## src/rtl/hazard_ctrl_if.sv

```systemverilog
// Signal bundle between the ID-stage hazard controller and the pipeline datapath.
// The master side drives the hazard inputs; the slave side is the hazard controller.
interface hazard_ctrl_if #(
    parameter int REG_AW = 5,
    parameter int CNT_W  = 16
);
    logic              start_i;
    logic [REG_AW-1:0] id_rs_i;
    logic [REG_AW-1:0] id_rt_i;
    logic              id_use_rt_i;
    logic              idex_memread_i;
    logic [REG_AW-1:0] idex_rt_i;
    logic              branch_taken_i;
    logic              mem_busy_i;
    logic              pc_write_o;
    logic              ifid_write_o;
    logic              ifid_flush_o;
    logic              idex_flush_o;
    logic              pipe_hold_o;
    logic [CNT_W-1:0]  stall_cycles_o;

    modport master (
        output start_i, id_rs_i, id_rt_i, id_use_rt_i, idex_memread_i, idex_rt_i,
               branch_taken_i, mem_busy_i,
        input  pc_write_o, ifid_write_o, ifid_flush_o, idex_flush_o, pipe_hold_o,
               stall_cycles_o
    );

    modport slave (
        input  start_i, id_rs_i, id_rt_i, id_use_rt_i, idex_memread_i, idex_rt_i,
               branch_taken_i, mem_busy_i,
        output pc_write_o, ifid_write_o, ifid_flush_o, idex_flush_o, pipe_hold_o,
               stall_cycles_o
    );
endinterface

```

## src/rtl/hazard_ctrl_unit.sv

```systemverilog
// ID-stage hazard controller: load-use stall bubbles, taken-branch IF/ID flush, memory-busy freeze.
// Optional stall-cycle performance counter enabled by defining HAZARD_PERF_EN.
module hazard_ctrl_unit #(
    parameter int REG_AW         = 5,
    parameter int LOAD_USE_STALL = 1,
    parameter int IGNORE_R0      = 1,
    parameter int CNT_W          = 16
) (
    input  logic          clk_i,
    input  logic          rst_i,
    hazard_ctrl_if.slave  bus
);

    typedef enum logic [1:0] {
        ST_IDLE  = 2'd0,
        ST_RUN   = 2'd1,
        ST_STALL = 2'd2
    } state_t;

    state_t     state_r;
    logic [2:0] cnt_r;

    logic match_rs_s;
    logic match_rt_s;
    logic dest_ok_s;
    logic hazard_s;
    logic pc_write_s;
    logic ifid_write_s;
    logic ifid_flush_s;
    logic idex_flush_s;
    logic pipe_hold_s;

    // Load-use hazard detection between the load in EX and the sources of the ID instruction
    always_comb begin
        match_rs_s = (bus.id_rs_i == bus.idex_rt_i);
        match_rt_s = bus.id_use_rt_i & (bus.id_rt_i == bus.idex_rt_i);
        if (IGNORE_R0 != 0) begin
            dest_ok_s = (bus.idex_rt_i != {REG_AW{1'b0}});
        end else begin
            dest_ok_s = 1'b1;
        end
        hazard_s = (state_r == ST_RUN) & bus.idex_memread_i & dest_ok_s & (match_rs_s | match_rt_s);
    end

    // Pipeline control outputs; a branch is dropped while a stall is pending since its operand is stale
    always_comb begin
        pc_write_s   = 1'b0;
        ifid_write_s = 1'b0;
        ifid_flush_s = 1'b1;
        idex_flush_s = 1'b1;
        pipe_hold_s  = 1'b0;
        if (!bus.start_i || (state_r == ST_IDLE)) begin
            pc_write_s   = 1'b0;
            ifid_write_s = 1'b0;
            ifid_flush_s = 1'b1;
            idex_flush_s = 1'b1;
            pipe_hold_s  = 1'b0;
        end else if (bus.mem_busy_i) begin
            pc_write_s   = 1'b0;
            ifid_write_s = 1'b0;
            ifid_flush_s = 1'b0;
            idex_flush_s = 1'b0;
            pipe_hold_s  = 1'b1;
        end else if ((state_r == ST_STALL) || hazard_s) begin
            pc_write_s   = 1'b0;
            ifid_write_s = 1'b0;
            ifid_flush_s = 1'b0;
            idex_flush_s = 1'b1;
            pipe_hold_s  = 1'b0;
        end else if (bus.branch_taken_i) begin
            pc_write_s   = 1'b1;
            ifid_write_s = 1'b1;
            ifid_flush_s = 1'b1;
            idex_flush_s = 1'b0;
            pipe_hold_s  = 1'b0;
        end else begin
            pc_write_s   = 1'b1;
            ifid_write_s = 1'b1;
            ifid_flush_s = 1'b0;
            idex_flush_s = 1'b0;
            pipe_hold_s  = 1'b0;
        end
    end

    // Control FSM with the remaining-bubble countdown; memory busy freezes both
    always_ff @(posedge clk_i) begin
        if (!rst_i) begin
            state_r <= ST_IDLE;
            cnt_r   <= 3'd0;
        end else if (!bus.start_i) begin
            state_r <= ST_IDLE;
            cnt_r   <= 3'd0;
        end else begin
            case (state_r)
                ST_IDLE: begin
                    state_r <= ST_RUN;
                    cnt_r   <= 3'd0;
                end
                ST_RUN: begin
                    if (bus.mem_busy_i) begin
                        state_r <= ST_RUN;
                        cnt_r   <= cnt_r;
                    end else if (hazard_s && (LOAD_USE_STALL > 1)) begin
                        state_r <= ST_STALL;
                        cnt_r   <= 3'(LOAD_USE_STALL - 1);
                    end else begin
                        state_r <= ST_RUN;
                        cnt_r   <= 3'd0;
                    end
                end
                ST_STALL: begin
                    if (bus.mem_busy_i) begin
                        state_r <= ST_STALL;
                        cnt_r   <= cnt_r;
                    end else if (cnt_r <= 3'd1) begin
                        state_r <= ST_RUN;
                        cnt_r   <= 3'd0;
                    end else begin
                        state_r <= ST_STALL;
                        cnt_r   <= cnt_r - 3'd1;
                    end
                end
                default: begin
                    state_r <= ST_IDLE;
                    cnt_r   <= 3'd0;
                end
            endcase
        end
    end

    assign bus.pc_write_o   = pc_write_s;
    assign bus.ifid_write_o = ifid_write_s;
    assign bus.ifid_flush_o = ifid_flush_s;
    assign bus.idex_flush_o = idex_flush_s;
    assign bus.pipe_hold_o  = pipe_hold_s;

`ifdef HAZARD_PERF_EN
    logic [CNT_W-1:0] stall_cnt_r;

    // Saturating count of running cycles in which the PC was held back
    always_ff @(posedge clk_i) begin
        if (!rst_i) begin
            stall_cnt_r <= {CNT_W{1'b0}};
        end else if (bus.start_i && (state_r != ST_IDLE) && !pc_write_s &&
                     (stall_cnt_r != {CNT_W{1'b1}})) begin
            stall_cnt_r <= stall_cnt_r + {{(CNT_W-1){1'b0}}, 1'b1};
        end else begin
            stall_cnt_r <= stall_cnt_r;
        end
    end

    assign bus.stall_cycles_o = stall_cnt_r;
`else
    assign bus.stall_cycles_o = {CNT_W{1'b0}};
`endif

endmodule

```

## src/flat_wrapper.sv

```systemverilog
// flat-port wrapper written by rule: the top's interface ports become plain ports
module hazard_ctrl_unit_flat 
#(
    parameter int REG_AW         = 5,
    parameter int LOAD_USE_STALL = 1,
    parameter int IGNORE_R0      = 1,
    parameter int CNT_W          = 16
)
  (clk_i, rst_i, bus_start_i, bus_id_rs_i, bus_id_rt_i, bus_id_use_rt_i, bus_idex_memread_i, bus_idex_rt_i, bus_branch_taken_i, bus_mem_busy_i, bus_pc_write_o, bus_ifid_write_o, bus_ifid_flush_o, bus_idex_flush_o, bus_pipe_hold_o, bus_stall_cycles_o);
  hazard_ctrl_if #(.REG_AW(REG_AW), .CNT_W(CNT_W)) bus_i ();
  input  logic clk_i;
  input  logic rst_i;
  input wire logic [$bits(bus_i.start_i)-1:0] bus_start_i;
  input wire logic [$bits(bus_i.id_rs_i)-1:0] bus_id_rs_i;
  input wire logic [$bits(bus_i.id_rt_i)-1:0] bus_id_rt_i;
  input wire logic [$bits(bus_i.id_use_rt_i)-1:0] bus_id_use_rt_i;
  input wire logic [$bits(bus_i.idex_memread_i)-1:0] bus_idex_memread_i;
  input wire logic [$bits(bus_i.idex_rt_i)-1:0] bus_idex_rt_i;
  input wire logic [$bits(bus_i.branch_taken_i)-1:0] bus_branch_taken_i;
  input wire logic [$bits(bus_i.mem_busy_i)-1:0] bus_mem_busy_i;
  output wire logic [$bits(bus_i.pc_write_o)-1:0] bus_pc_write_o;
  output wire logic [$bits(bus_i.ifid_write_o)-1:0] bus_ifid_write_o;
  output wire logic [$bits(bus_i.ifid_flush_o)-1:0] bus_ifid_flush_o;
  output wire logic [$bits(bus_i.idex_flush_o)-1:0] bus_idex_flush_o;
  output wire logic [$bits(bus_i.pipe_hold_o)-1:0] bus_pipe_hold_o;
  output wire logic [$bits(bus_i.stall_cycles_o)-1:0] bus_stall_cycles_o;
  assign bus_i.start_i = bus_start_i;
  assign bus_i.id_rs_i = bus_id_rs_i;
  assign bus_i.id_rt_i = bus_id_rt_i;
  assign bus_i.id_use_rt_i = bus_id_use_rt_i;
  assign bus_i.idex_memread_i = bus_idex_memread_i;
  assign bus_i.idex_rt_i = bus_idex_rt_i;
  assign bus_i.branch_taken_i = bus_branch_taken_i;
  assign bus_i.mem_busy_i = bus_mem_busy_i;
  assign bus_pc_write_o = bus_i.pc_write_o;
  assign bus_ifid_write_o = bus_i.ifid_write_o;
  assign bus_ifid_flush_o = bus_i.ifid_flush_o;
  assign bus_idex_flush_o = bus_i.idex_flush_o;
  assign bus_pipe_hold_o = bus_i.pipe_hold_o;
  assign bus_stall_cycles_o = bus_i.stall_cycles_o;
  hazard_ctrl_unit #(.REG_AW(REG_AW), .LOAD_USE_STALL(LOAD_USE_STALL), .IGNORE_R0(IGNORE_R0), .CNT_W(CNT_W)) u_core (.clk_i(clk_i), .rst_i(rst_i), .bus(bus_i));
endmodule
```

## config.mk

```make
export PLATFORM = ihp-sg13g2
export DESIGN_NAME = hazard_ctrl_unit_flat
export DESIGN_NICKNAME = d
export VERILOG_FILES = /design/src/rtl/hazard_ctrl_if.sv /design/src/rtl/hazard_ctrl_unit.sv /design/src/flat_wrapper.sv
export SDC_FILE = /design/constraint.sdc
export NUM_CORES = 1
export LEC_CHECK = 0
export BUFFER_PORTS_ARGS = -buffer_cell sg13g2_buf_2
export CAP_MARGIN = 20
export CORE_AREA = 18 18 81 84
export DETAILED_ROUTE_END_ITERATION = 10
export DIE_AREA = 0 0 99 102
export PLACE_DENSITY_LB_ADDON = 0.05
export SYNTH_ARGS = -nofsm -noshare
export SYNTH_HDL_FRONTEND = slang
export SYNTH_SLANG_ARGS = --single-unit
```

## constraint.sdc

```tcl
create_clock -name clk_i -period 2.1 [get_ports clk_i]
set_input_delay 0.42 -clock clk_i [delete_from_list [all_inputs] [get_ports clk_i]]
set_output_delay 0.42 -clock clk_i [all_outputs]
set_load 0.05 [all_outputs]
```

==> results of run 1 <==
layout by cell type, fill, tap and decap left out, types with 2 or more instances in the layout:
cell,instances
sg13g2_a21oi_1,4
sg13g2_a22oi_1,3
sg13g2_buf_2,29
sg13g2_dfrbpq_1,5
sg13g2_inv_1,7
sg13g2_nand2_1,2
sg13g2_nand2b_1,2
sg13g2_nor2_1,5
sg13g2_nor2b_1,3
sg13g2_nor3_1,3
sg13g2_o21ai_1,6
sg13g2_or4_1,2
sg13g2_tiehi,5
sg13g2_tielo,16
sg13g2_xor2_1,9
metal layers:
layer   vias up  part of all wire
Metal5        -                 0
Metal4        0            0.0040
Metal3        2              0.45
Metal2      209              0.54
Metal1      278                 -
cells by family after synthesis:
logic type	after synthesis	synth area share
buffers and inverters	23	0.1707
AND/OR/NAND/NOR	22	0.2381
AO/OA/AOI/OAI	14	0.1487
XOR/XNOR	10	0.1587
flip-flops	5	0.2679
other	2	0.01587
sequential cells by signal (all words and copies together) (netlist names):
name / cells
u_core.cnt_r: 3
u_core.state_r: 2
worst max-delay path: cells and delay by family:
family	cells	cell delay (ns)
and+or+nand+nor	1	0.14
xor gates and xnor gates	1	0.11
buffers and inverters	2	0.21
AOI/OAI and AO/OA	3	0.38
where the power goes:
part	internal (mW)	switching [mW]
Combinational	0.0231	0.0528
Sequential	0.130	0.000882
Clock	0.0294	0.0236
Total	0.182	0.0773
how the worst max path moves through the flow:
stage | start | end | slack, ns | cells past startpoint
after floorplan | bus_idex_rt_i[1] | bus_pc_write_o | 0.04 | 5
after global placement | bus_idex_rt_i[3] | bus_idex_flush_o | 0.39 | 7
after detailed placement | bus_idex_rt_i[3] | bus_idex_flush_o | 0.38 | 7
after CTS | bus_idex_rt_i[3] | bus_idex_flush_o | 0.38 | 7
after global routing | bus_idex_rt_i[3] | bus_idex_flush_o | 0.33 | 7
final | bus_idex_rt_i[3] | bus_idex_flush_o | 0.40 | 7
stage by stage:
step / setup slack, ns / power [mW] / util / cell area (um^2) / std cells
finish: 0.4026 / 0.2595 / 0.2986 / 1198 / 108
global route: 0.3318 / 0.2713 / 0.2986 / 1198 / 108
CTS: 0.3840 / 0.2607 / 0.2986 / 1198 / 108
detailed placement: 0.3837 / 0.2065 / 0.2905 / 1165 / 104
global placement: 0.3949 / 0.2069 / 0.2905 / 1165 / 104
floorplan: 0.03730 / 0.1904 / - / 1052 / 95
layout make-up:
| class | count | area [um^2] |
|---|---|---|
| repair buffers | 26 | 235.9 |
| tie cells | 21 | 152.4 |
| multi-input cells | 46 | 499.0 |
| clock inverters | 1 | 5.443 |
| flip-flops and latches | 5 | 244.9 |
| fillers | 298 | 2812 |
| inverters | 6 | 32.66 |
| clock buffers | 3 | 27.22 |
==> metrics list, run 1 <==
* Gpl congestion: 0.4577
- Setup repair after global routing left no endpoint under its margin.
- First drt pass iteration count: 2
- Yosys top cell area share: 0.2679
- Sequential element share of the synthesized area: 0.2679
- Clock latency on the worst-skew pair, taken at its later pin, is roughly 0.14 ns.
- Number of global-route vias before repair: 532
- Number of nets in the layout: between 100 and 150
* Hold Crit Depth: 2
- Wire length per cell: roughly 21 um
* Start point of the worst hold path: u_core.cnt_r[2]$_SDFFE_PN0P_
- Clock tree synthesis inserted a total of 3 buffers.
* FF-to-FF path depth: 4
- Of the cells placed in the final design, the portion with a size suffix greater than 1 is 0.2870.
* Final-report setup violation count: 0
- For this block, the routed nets add up to roughly 2.2 mm of wire.
- Site row count: 17
* Number of setup buffers added after CTS: 0
- Vias per inst: 4.528
- Cell at the slowest stage of the critical path: sg13g2_o21ai_1
- Internal reg-to-reg setup slack: roughly 1.2 ns
- Derived from the worst setup path, the maximum achievable clock frequency is approximately 0.59 GHz.
- Number of hold buffers added after CTS: 0
* Pins over their fanout limit: 0
- Arrival time of the worst setup path: 1.28 ns
- Effective utilization at floorplan: 0.2281
- In the post-synthesis netlist, the biggest area contributors are sg13g2_dfrbpq_1 27%, sg13g2_xor2_1 14%, sg13g2_buf_1 13%.
- Detailed routing inserted a total of a little under 500 vias.
- The die covers about 0.010 mm^2.
- The worst setup path is of the in2out kind.
- After detailed routing, the number of remaining DRC violations is 0.
- Ant. Diodes: 0
* Routed length on Metal4: 9 um
- In the global route stage, Metal3 resource usage came out at 0.04831.
- Maxcap violations: 0
- Global-route wire length before repair: 3.211 mm
- CTS saw 5 sinks.
* Most instantiated library cell after synthesis: sg13g2_buf_1
- In this run, the number of DRC markers left after iteration 0 of detailed routing was 4.
* Post-synthesis cell type count: 22
- STA classifies the critical path endpoint as an output port.
* Worst R2R Start: u_core.state_r[1]$_SDFF_PN0_
- Sum of Metal3 wire segment lengths after detailed routing: 1.018 mm
* Vert. Die Dim: a little over 100 um
- CP startpoint kind: input pin
- CTS root buf: sg13g2_buf_2
- Core footprint: 0.004010 mm^2
- Cells after synthesis: 76
- Number of endpoints with negative hold slack in the final report: 0
* Area growth, synth to finish: 30.95%
* Maximum number of pins on one net before global-route repair: 7
* Min Hold Slack: 0.2998 ns
- Main synth FF type: sg13g2_dfrbpq_1
- Data required time at the worst endpoint: about 1.7 ns
* Tapcells: 0
- Total standard cell area after synthesis: around 910 um^2
* Ratio of total power to cell area: roughly 220 mW/mm^2
- The average instance in the mapped netlist occupies ~12 um^2.
- Chip width: around 100 um
- Overflow left after global routing: 0
- For this run, global-route usage on Metal2 was measured as 0.07240.
- The number of antenna violations at the first check in global routing was 0.
- After synthesis, the most frequently instantiated cells are 17 x sg13g2_buf_1, 9 x sg13g2_xor2_1, 6 x sg13g2_inv_1, 6 x sg13g2_o21ai_1.
- Post-layout minimum cycle time: between 1.5 and 2 ns
* Most used cell, CP: sg13g2_buf_2
- Maximum clock skew at final layout: roughly 0.00089 ns
* Clk slew on worst S/H paths: 0.04 ns
* Worst flop-to-flop path endpoint: u_core.cnt_r[1]$_SDFFE_PN0P_
- Quantity of I/O buffers inserted on ports: 26
- On the worst path, the slowest cell contributes a delay of about 0.16 ns.
- For this block, wires on Metal2 add up to roughly 1.2 mm.
* Leakage Power: 175.3 nW
- Along the worst path, the maximum fanout reaches 3.
- The critical path goes through buf_2, xor2_1, nor4_2, a22oi_1, o21ai_1, a21o_1, buf_2.
- At the pin with the least slew margin, the transition time is 0.2041 ns.
- Post-synth top area cell: sg13g2_dfrbpq_1
- Detailed placement ended at an HPWL of 2.039 mm.
* Combined global-route utilization of all metal layers: 0.02962
- Post-route setup TNS: 0 ns
- The detail route stage leaves a number of antenna-violating nets equal to 0.
- VDD IR-drop max: 0.9847 mV
* Number of buffers on the longest clock path: 2
- Rel. slew slack: 0.9186
* Slew Limit Fails: 0
- Result of the run: complete, no violations
- The worst hold path belongs to the class reg2reg.
- Clock tree from TritonCTS: done
- For hold timing, the worst endpoint is u_core.cnt_r[2]$_SDFFE_PN0P_.
- For this design the top-level I/O count stands at 43.
* Seq cells post-synth: 5
- The number of gates resized after CTS was 0.
* Most Crowded Layer GR: Metal2
- In the global route stage, Metal4 resource usage came out at 0.
- In the finished design, the share of the clock period the worst path needs comes to 0.8083.
- Yosys warning count: 1
- H-tree Lvls: 1
No activity file was read; power rests on OpenSTA's default activity.
==> run 2, diff against run 1 <==
clock period = 1.5 ns   (was 2.1 ns; I/O delays follow)
==> run 2 against run 1 <==
  * Register-to-register slack got worse by 0.59 ns
  * Power rose by 45%
  * Non-clock buffer count did not move
  * Sequential share of layout area fell by 1.6 points
  * Via count fell by 2.9%
  * Combinational power rose by 54%
  * Global-route usage barely moved
  * Hold slack got worse by 0.0029 ns
  * Clock skew rose by 0.0020 ns
  * Final area rose by 8.6%
  * Clock-buffer cell count did not move
  * Sequential power rose by 40%
  * Critical path type unchanged
  * Critical endpoint unchanged
==> metrics list, run 2 (same netlist as run 1, synthesis figures left out) <==
- Result of the run: complete, no violations (unchanged).
- Area growth, synth to finish: 42.26% (was 30.95%)
- The most common library cell in the layout ignoring fill and taps is sg13g2_buf_2 (unchanged).
- The number of remaining DRC errors was 0 (unchanged).
- The starting utilization of the core area came to 0.2281 (unchanged).
* Worst R2R Start: u_core.state_r[1]$_SDFF_PN0_ (unchanged)
- Antenna-violating nets left: 0 (unchanged)
* Buf/Inv on CP: 2 (unchanged)
- The leakage power summed over all cells is 173.8 nW (was 175.3 nW).
* Cell at the slowest stage of the critical path: sg13g2_o21ai_1 (unchanged)
* TritonCTS buffer count: 3 (unchanged)
* Combined global-route utilization of all metal layers: 0.02931 (was 0.02962)
- The net switching share of the total power is 0.2935 (was 0.2978).
- Number of global-route vias before repair: 533 (was 532)
- Maxcap violations: 0 (unchanged)
- Setup repair after global routing missed its margin: yes (was no)
- Part of the total power dissipated in sequential elements: 0.486 (was 0.503)
* Most frequent cells in the layout: 22 x sg13g2_buf_2, 16 x sg13g2_tielo, 9 x sg13g2_xor2_1 (was 29 x sg13g2_buf_2, 16 x sg13g2_tielo, 9 x sg13g2_xor2_1)
- Number of hold buffers added after CTS: 0 (unchanged)
* Crit path kind: in2out (unchanged)
- The sum of Metal4 wire segment lengths after detailed routing is 9 um (unchanged).
- Max frequency: between 0.6 and 0.7 GHz
- Maximum clock skew at final layout: 0.002935 ns (was 0.0008873 ns)
- Final-report setup violation count: 0 (unchanged)
- Worst hold path endpoint: u_core.cnt_r[2]$_SDFFE_PN0P_ (unchanged)
- Data required time at the worst endpoint: 1.20 ns (was 1.68 ns)
* Global-route wire length before repair: 3.153 mm (was 3.211 mm)
* Number of endpoints with negative hold slack in the final report: 0 (unchanged)
- The final cell count without fillers was 108 (unchanged).
* Site row count: 17 (unchanged)
* Ant. Diodes: 0 (unchanged)
- The power spent charging and discharging nets came to 0.1101 mW (was 0.07727 mW).
* Gpl congestion: 0.4876 (was 0.4577)
* Clock power share: 0.203 (was 0.205)
- The highest cell delay on the worst timing path was 0.18 ns (was 0.16 ns).
- The ratio of total power to cell area was 288.4 mW/mm^2 (was 216.7 mW/mm^2).
- The library cell used as clock root buffer is sg13g2_buf_2 (unchanged).
* Quantity of I/O buffers inserted on ports: 26 (unchanged)
* Sum of Metal3 wire segment lengths after detailed routing: 992 um (was 1.018 mm)
- Slew Limit Fails: 0 (unchanged)
* FF-to-FF path depth: 4 (unchanged)
* Top cell family by delay on the critical path: compound AO/OA/AOI/OAI gates (unchanged)
- Rel. slew slack: 0.9241 (was 0.9186)
* Post-DP HPWL: 1.939 mm (was 2.039 mm)
- Ratio of cells with drive above 1 in the final layout: 0.2963 (was 0.2870)
* Pins over their fanout limit: 0 (unchanged)
- The total iterations of the first detailed-routing run is 2 (unchanged).
- The number of well taps was 0 (unchanged).
- The highest ir drop seen on vdd is 2.516 mV (was 0.9847 mV).
* Metal2 wire length: 1.214 mm (was 1.213 mm)
- The total I/O pin count came to 43 (unchanged).
* Antenna violations before repair: 0 (unchanged)
* Fillcell total: 284 (was 298)
- H-tree Lvls: 1 (unchanged)
- Number of DRC markers after the initial detailed-route iteration: 8 (was 4)
- The register clock-pin slew on the reported worst setup and hold paths was 0.04 ns (about the same).
- Min Hold Slack: 0.2969 ns (was 0.2998 ns)
- Clock tree from TritonCTS: done (unchanged)
- Maximum number of pins on one net before global-route repair: 7 (unchanged)
* Dpl cells: 104 (unchanged)
- The data arrival time at the worst-slack endpoint is 1.13 ns (was 1.28 ns).
- Later-pin clock latency in the skew report: 0.14 ns (about the same)
* Detailed-route via count: 475 (was 489)
- The total wire length was 2.216 mm (was 2.241 mm).
- Vert. Die Dim: 102 um (unchanged)
- Internal reg-to-reg setup slack: 0.56 ns (was 1.15 ns)
* Start point of the worst hold path: u_core.cnt_r[2]$_SDFFE_PN0P_ (unchanged)
* Kind of path behind the tightest hold check: reg2reg (unchanged)
- Final critical-path share of the clock period: 0.9556
- Overflow left after global routing: 0 (unchanged)
- Final core utilization: 0.3244 (was 0.2986)
* Part of the total power dissipated in combinational logic: 0.311 (was 0.292)
- The horizontal extent of the die came to 99 um (unchanged).
- Leading registers by flop count: u_core.cnt_r x3, u_core.state_r x2 (unchanged).
* Wire length per cell: 20.52 um (was 20.75 um)
- The cell count of the worst hold path came to 2 (unchanged).
- Critical path, cell by cell: buf_2, xor2_1, nor4_2, a22oi_1, o21ai_1, a21o_1, buf_8 (was buf_2, xor2_1, nor4_2, a22oi_1, o21ai_1, a21o_1, buf_2)
- The overall die area is 0.01010 mm^2 (unchanged).
- CP startpoint kind: input pin (unchanged)
* Number of setup buffers added after CTS: 0 (unchanged)
- The instance count on the critical path came to 7 (unchanged).
- Register with the highest flop count: u_core.cnt_r (unchanged)
- Post-route setup TNS: 0 ns (unchanged)
- The core footprint is 0.004010 mm^2 (unchanged).
* Vias per inst: 4.398 (was 4.528)
- The post-cts gate resize count came to 0 (unchanged).
* Endpoint kind of the worst setup timing path: output port (unchanged)
- The critical register-to-register path endpoint was u_core.cnt_r[1]$_SDFFE_PN0P_ (unchanged).
- The number of nets in the layout is 131 (unchanged).
- The biggest fanout along the worst timing path is 3 (unchanged).
- The number of clock sinks was 5 (unchanged).
- Tot Pwr: 0.3752 mW (was 0.2595 mW)
- Max reg flops: 3 (unchanged)
- Measured slew at the worst slew-check pin: 0.1904 ns (was 0.2041 ns)
* Number of buffers on the longest clock path: 2 (unchanged)
* Internal Power: 0.2649 mW (was 0.1821 mW)
- Post-layout minimum cycle time: 1.433 ns
-- run 2: changes by cell type in the layout (fill, tap and decap cells not counted) --
cell | before | now
sg13g2_buf_2 | 29 | 22
sg13g2_buf_16 | 0 | 1
sg13g2_buf_8 | 0 | 3
sg13g2_buf_4 | 0 | 3
sg13g2_nor3_1 | 3 | 2
sg13g2_nor3_2 | 1 | 2
-- run 2: cell type report --
cell class | count | area (um^2) | share of cell area
repair buffers | 26 | 332.0 | 0.2552
multi-input cells | 46 | 506.2 | 0.3891
tie cells | 21 | 152.4 | 0.1172
clock buffers | 3 | 27.22 | 0.02092
clock inverters | 1 | 5.443 | 0.004184
flip-flops and latches | 5 | 244.9 | 0.1883
inverters | 6 | 32.66 | 0.02510
-- run 2: worst max path at each step --
stage,startpoint,endpoint,slack (ns)
finish,bus_id_rt_i[4],bus_idex_flush_o,0.07
global route,bus_id_rt_i[0],bus_idex_flush_o,-0.03
CTS,bus_idex_rt_i[4],bus_idex_flush_o,0.005
detailed placement,bus_idex_rt_i[4],bus_idex_flush_o,0.004
global placement,bus_idex_rt_i[4],bus_idex_flush_o,0.009
floorplan,bus_idex_rt_i[1],bus_pc_write_o,-0.02
-- run 2: power groups by stage --
stage                     combinational, mW  sequential, mW  clock, mW
after global routing                  0.125           0.182     0.0862
final                                 0.117           0.182     0.0762
after global placement                0.105           0.185          0
after floorplan                      0.0841           0.184          0
after CTS                             0.105           0.182     0.0796
after detailed placement              0.105           0.185          0
-- run 2: worst reg2reg max path: stages (launching register included) --
cell,delay (ns)
sg13g2_dfrbpq_1,0.23
sg13g2_nor2b_1,0.23
sg13g2_inv_1,0.08
sg13g2_or4_1,0.19
sg13g2_a21oi_1,0.08
-- run 2: metrics by stage --
stage	area [um^2]	setup slack, ns
3_5_place_dp	1172	0.003659
3_3_place_gp	1172	0.009373
6_report	1301	0.06667
4_1_cts	1205	0.004837
5_1_grt	1301	-0.02759
2_1_floorplan	1076	-0.01827
-- run 2: metal layers --
metal   vias to the layer above  share of wire  global-route usage
Metal1                      278              -                   -
Metal5                        -              0                   0
Metal2                      191           0.55             0.06864
Metal3                        6           0.45             0.05017
Metal4                        0         0.0041                   0
==> run 3, diff against run 2 <==
ABC_AREA = 1   (was unset)
==> run 3 against run 2 <==
  * Synthesized area rose by 9.3%
  * Via count increased by 14%
  * Largest cell class unchanged
  * Core utilization decreased by 0.45 points
  * Hold slack improved by 0.0073 ns
  * Final area down 1.4%
  * Critical path type unchanged
  * Die area unchanged
  * Non-clock buffer count is the same
  * Clock skew barely moved
  * Fmax grew 6.5%
  * Wire length up 3.1%
  * Register-to-register slack better by 0.13 ns
  * Combinational power down 4%
==> metrics list, run 3 <==
- The number of buffers added to fix hold violations after cts was 0 (unchanged).
- Cells after synthesis: 91 (was 76)
* Number of buffers on the longest clock path: 2 (unchanged)
- Sum of Metal3 wire segment lengths after detailed routing: 1.066 mm (was 992 um)
* Clock power share: 0.201 (was 0.203)
- Clk slew on worst S/H paths: 0.03 ns (was 0.04 ns)
- Area enclosed by the die boundary: 0.01010 mm^2 (unchanged)
- Rel. slew slack: 0.9236 (was 0.9241)
- The combinational share of power was 0.303 (was 0.311).
- The main flop type after synthesis is sg13g2_dfrbpq_1 (unchanged).
- Most frequent cells in the layout: 29 x sg13g2_buf_2, 16 x sg13g2_tielo, 15 x sg13g2_nand2_1 (was 22 x sg13g2_buf_2, 16 x sg13g2_tielo, 9 x sg13g2_xor2_1).
- Area contributors post-synth: sg13g2_dfrbpq_1 25%, sg13g2_buf_1 12%, sg13g2_nand2_1 11% (was sg13g2_dfrbpq_1 27%, sg13g2_xor2_1 14%, sg13g2_buf_1 13%).
- The sequential fraction of design power was 0.496 (was 0.486).
- Max reg flops: 3 (unchanged)
- The CTS H-tree depth is 1 (unchanged).
- The launching element type of the critical path is an input pin (unchanged).
- The type of the worst setup path was in2out (unchanged).
- Maximum number of pins on one net before global-route repair: 6 (was 7)
- The power spent charging and discharging nets came to 0.1109 mW (was 0.1101 mW).
- The number of well taps is 0 (unchanged).
- Overflow left after global routing: 0 (unchanged)
- Site row count: 17 (unchanged)
* Combined global-route utilization of all metal layers: 0.03108 (was 0.02931)
- Endpoint kind of the worst setup timing path: output port (unchanged)
* Wire length per cell: 18.58 um (was 20.52 um)
- The number of max-fanout violations in the final report is 0 (unchanged).
- Final std cell area, no fill: 0.001283 mm^2 (was 0.001301 mm^2)
- The largest register by flop count was u_core.cnt_r (unchanged).
- Antenna violations before repair: 0 (unchanged)
* Commonest non-fill, non-tap cell in the layout: sg13g2_buf_2 (unchanged)
- CTS root buf: sg13g2_buf_2 (unchanged)
- The dominant cell by count in the synthesized netlist was sg13g2_buf_1 (unchanged).
- The cell area after placement is 0.001250 mm^2 (was 0.001172 mm^2).
- The sequential fraction of the synthesis area is 0.2450 (was 0.2679).
- The total wire length is 2.285 mm (was 2.216 mm).
* Gpl congestion: 0.4544 (was 0.4876)
- Maximum fanout along the worst path: 3 (unchanged)
- The number of nets still failing antenna checks after routing came to 0 (unchanged).
- The internal power is 0.2588 mW (was 0.2649 mW).
- Arrival time of the worst setup path: 1.05 ns (was 1.13 ns)
* Top cells by instance count after synthesis: 17 x sg13g2_buf_1, 15 x sg13g2_nand2_1, 9 x sg13g2_inv_1 (was 17 x sg13g2_buf_1, 9 x sg13g2_xor2_1, 6 x sg13g2_inv_1, 6 x sg13g2_o21ai_1)
- The required time at the endpoint of the critical path is 1.20 ns (about the same).
- The leakage power summed over all cells is 174.3 nW (was 173.8 nW).
- The via count of the first global-routing pass came to 548 (was 533).
- The mean post-synth cell area is 10.99 um^2 (was 12.03 um^2).
* Maxcap violations: 0 (unchanged)
- The core footprint was 0.004010 mm^2 (unchanged).
- The ratio of total power to cell area came to 288.4 mW/mm^2 (about the same).
- First drt pass iteration count: 4 (was 2)
- The total CTS buffers was 3 (unchanged).
* Result of the run: complete, no violations (unchanged)
- Total DRC errors in the routed layout: 0 (unchanged)
- The total I/O pin count is 43 (unchanged).
- Chip width: 99 um (unchanged)
- Area growth, synth to finish: 28.31% (was 42.26%)
- Ant. Diodes: 0 (unchanged)
- Slew Limit Fails: 0 (unchanged)
- The die height was 102 um (unchanged).
* Quantity of I/O buffers inserted on ports: 26 (unchanged)
- The setup TNS was 0 ns (unchanged).
* Number of endpoints with negative hold slack in the final report: 0 (unchanged)
* Post-synth top area cell: sg13g2_dfrbpq_1 (unchanged)
* VDD IR-drop max: 1.868 mV (was 2.516 mV)
- Leading registers by flop count: u_core.cnt_r x3, u_core.state_r x2 (unchanged)
* Maximum clock skew at final layout: 0.003103 ns (was 0.002935 ns)
- The maximum frequency from static timing analysis was 0.7427 GHz (was 0.6977 GHz).
- Global-route wire length before repair: 3.369 mm (was 3.153 mm)
- Post-DP HPWL: 2.089 mm (was 1.939 mm)
* Yosys top cell area share: 0.2450 (was 0.2679)
* Number of setup buffers added after CTS: 0 (unchanged)
- Yosys warning count: 1 (unchanged)
- The number of clock sinks is 5 (unchanged).
- The clock network latency to the later pin of the worst-skew pair came to 0.14 ns (about the same).
* Routed length on Metal4: 24 um (was 9 um)
* Sw Ratio: 0.2998 (was 0.2935)
* Number of DRC markers after the initial detailed-route iteration: 28 (was 8)
- Setup repair after global routing missed its margin: no (was yes).
- Effective utilization at floorplan: 0.2493 (was 0.2281)
- Final-report setup violation count: 0 (unchanged)
- The area of the mapped netlist is 999.7 um^2 (was 914.5 um^2).
* Final critical-path share of the clock period: 0.8976 (was 0.9556)
* Post-layout minimum cycle time: 1.346 ns (was 1.433 ns)
- Seq cells post-synth: 5 (unchanged)
* Number of nets in the layout: 146 (was 131)
- Ratio of cells with drive above 1 in the final layout: 0.3008 (was 0.2963)
* Kind of path behind the tightest hold check: reg2reg (unchanged)
- Metal2 wire length: 1.195 mm (was 1.214 mm)
* Measured slew at the worst slew-check pin: 0.1916 ns (was 0.1904 ns)
- The detailed-route vias per instance is 4.415 (was 4.398).
- The post-cts gate resize count is 0 (unchanged).
- Post-synthesis cell type count: 24 (was 22)
* Detailed-route via count: 543 (was 475)
* Clock tree from TritonCTS: done (unchanged)
## run 3: cell types whose count changed in the layout (fill, tap and decap cells not counted), sizes merged, moves of 2 or more
cell,change
xnor2,+4
nor2b,+3
xor2,-7
inv,+4
or4,-2
nand2,+15
a22oi,-3
## run 3: critical path, cell delays in order
cell and delay [ns]:
sg13g2_buf_2 0.07, sg13g2_inv_1 0.06, sg13g2_nand2_1 0.06, sg13g2_o21ai_1 0.04, sg13g2_nor2_1 0.05, sg13g2_nand2_1 0.04, sg13g2_nand2_1 0.05, sg13g2_nand2_2 0.04
sg13g2_nand2_2 0.06, sg13g2_nor3_2 0.11, sg13g2_buf_2 0.17
## run 3: area by class of cell
class	instances	area, um^2
inverter	10	59.88
tie	21	152.4
multi-input combinational	57	557.0
clock inverter	1	5.443
clock buffer	3	27.22
sequential	5	244.9
fill	280	2727
timing repair buffer	26	235.9
## run 3: stage by stage
step           hold slack, ns  power (mW)  instances  utilization  worst slack, ns
3_3_place_gp           0.2946      0.2961        119       0.3118           0.1435
5_1_grt                0.3254      0.3874        123       0.3199          0.07098
6_report               0.3041      0.3699        123       0.3199           0.1535
3_5_place_dp           0.3013      0.2956        119       0.3118           0.1431
4_1_cts                0.3114      0.3706        123       0.3199           0.1417
2_1_floorplan          0.2756      0.2741        110            -          0.02377
## run 3: layer usage
metal	vias to the layer above	GRT usage	part of all wire
Metal5	-	0	0
Metal4	0	0	0.011
Metal3	8	0.05277	0.47
Metal2	224	0.07334	0.52
Metal1	311	-	-
## run 3: path summary, 6_finish.rpt
kind                                      from                      endpoint  slack [ns]  cells past startpoint
setup / recovery              bus_idex_rt_i[1]              bus_ifid_write_o        0.15                     11
hold / removal    u_core.cnt_r[2]$_SDFFE_PN0P_  u_core.cnt_r[2]$_SDFFE_PN0P_        0.30                      1
setup reg to reg  u_core.state_r[1]$_SDFF_PN0_  u_core.cnt_r[1]$_SDFFE_PN0P_        0.69                      3
hold reg to reg   u_core.cnt_r[2]$_SDFFE_PN0P_  u_core.cnt_r[2]$_SDFFE_PN0P_        0.30                      1
## run 3: logic make-up after synthesis
logic type / after synthesis / synth area share
AND/OR/NAND/NOR: 41 / 0.3684
AO/OA/AOI/OAI: 9 / 0.08711
XOR/XNOR: 7 / 0.1016
buffers and inverters: 27 / 0.1833
other: 2 / 0.01452
flip-flops: 5 / 0.2450
## run 3: power groups by stage
stage               logic [mW]  registers [mW]  clock network [mW]
CTS                      0.110           0.183              0.0768
global placement         0.111           0.186                   0
global route             0.120           0.183              0.0836
finish                   0.112           0.184              0.0745
detailed placement       0.110           0.185                   0
floorplan               0.0889           0.185                   0
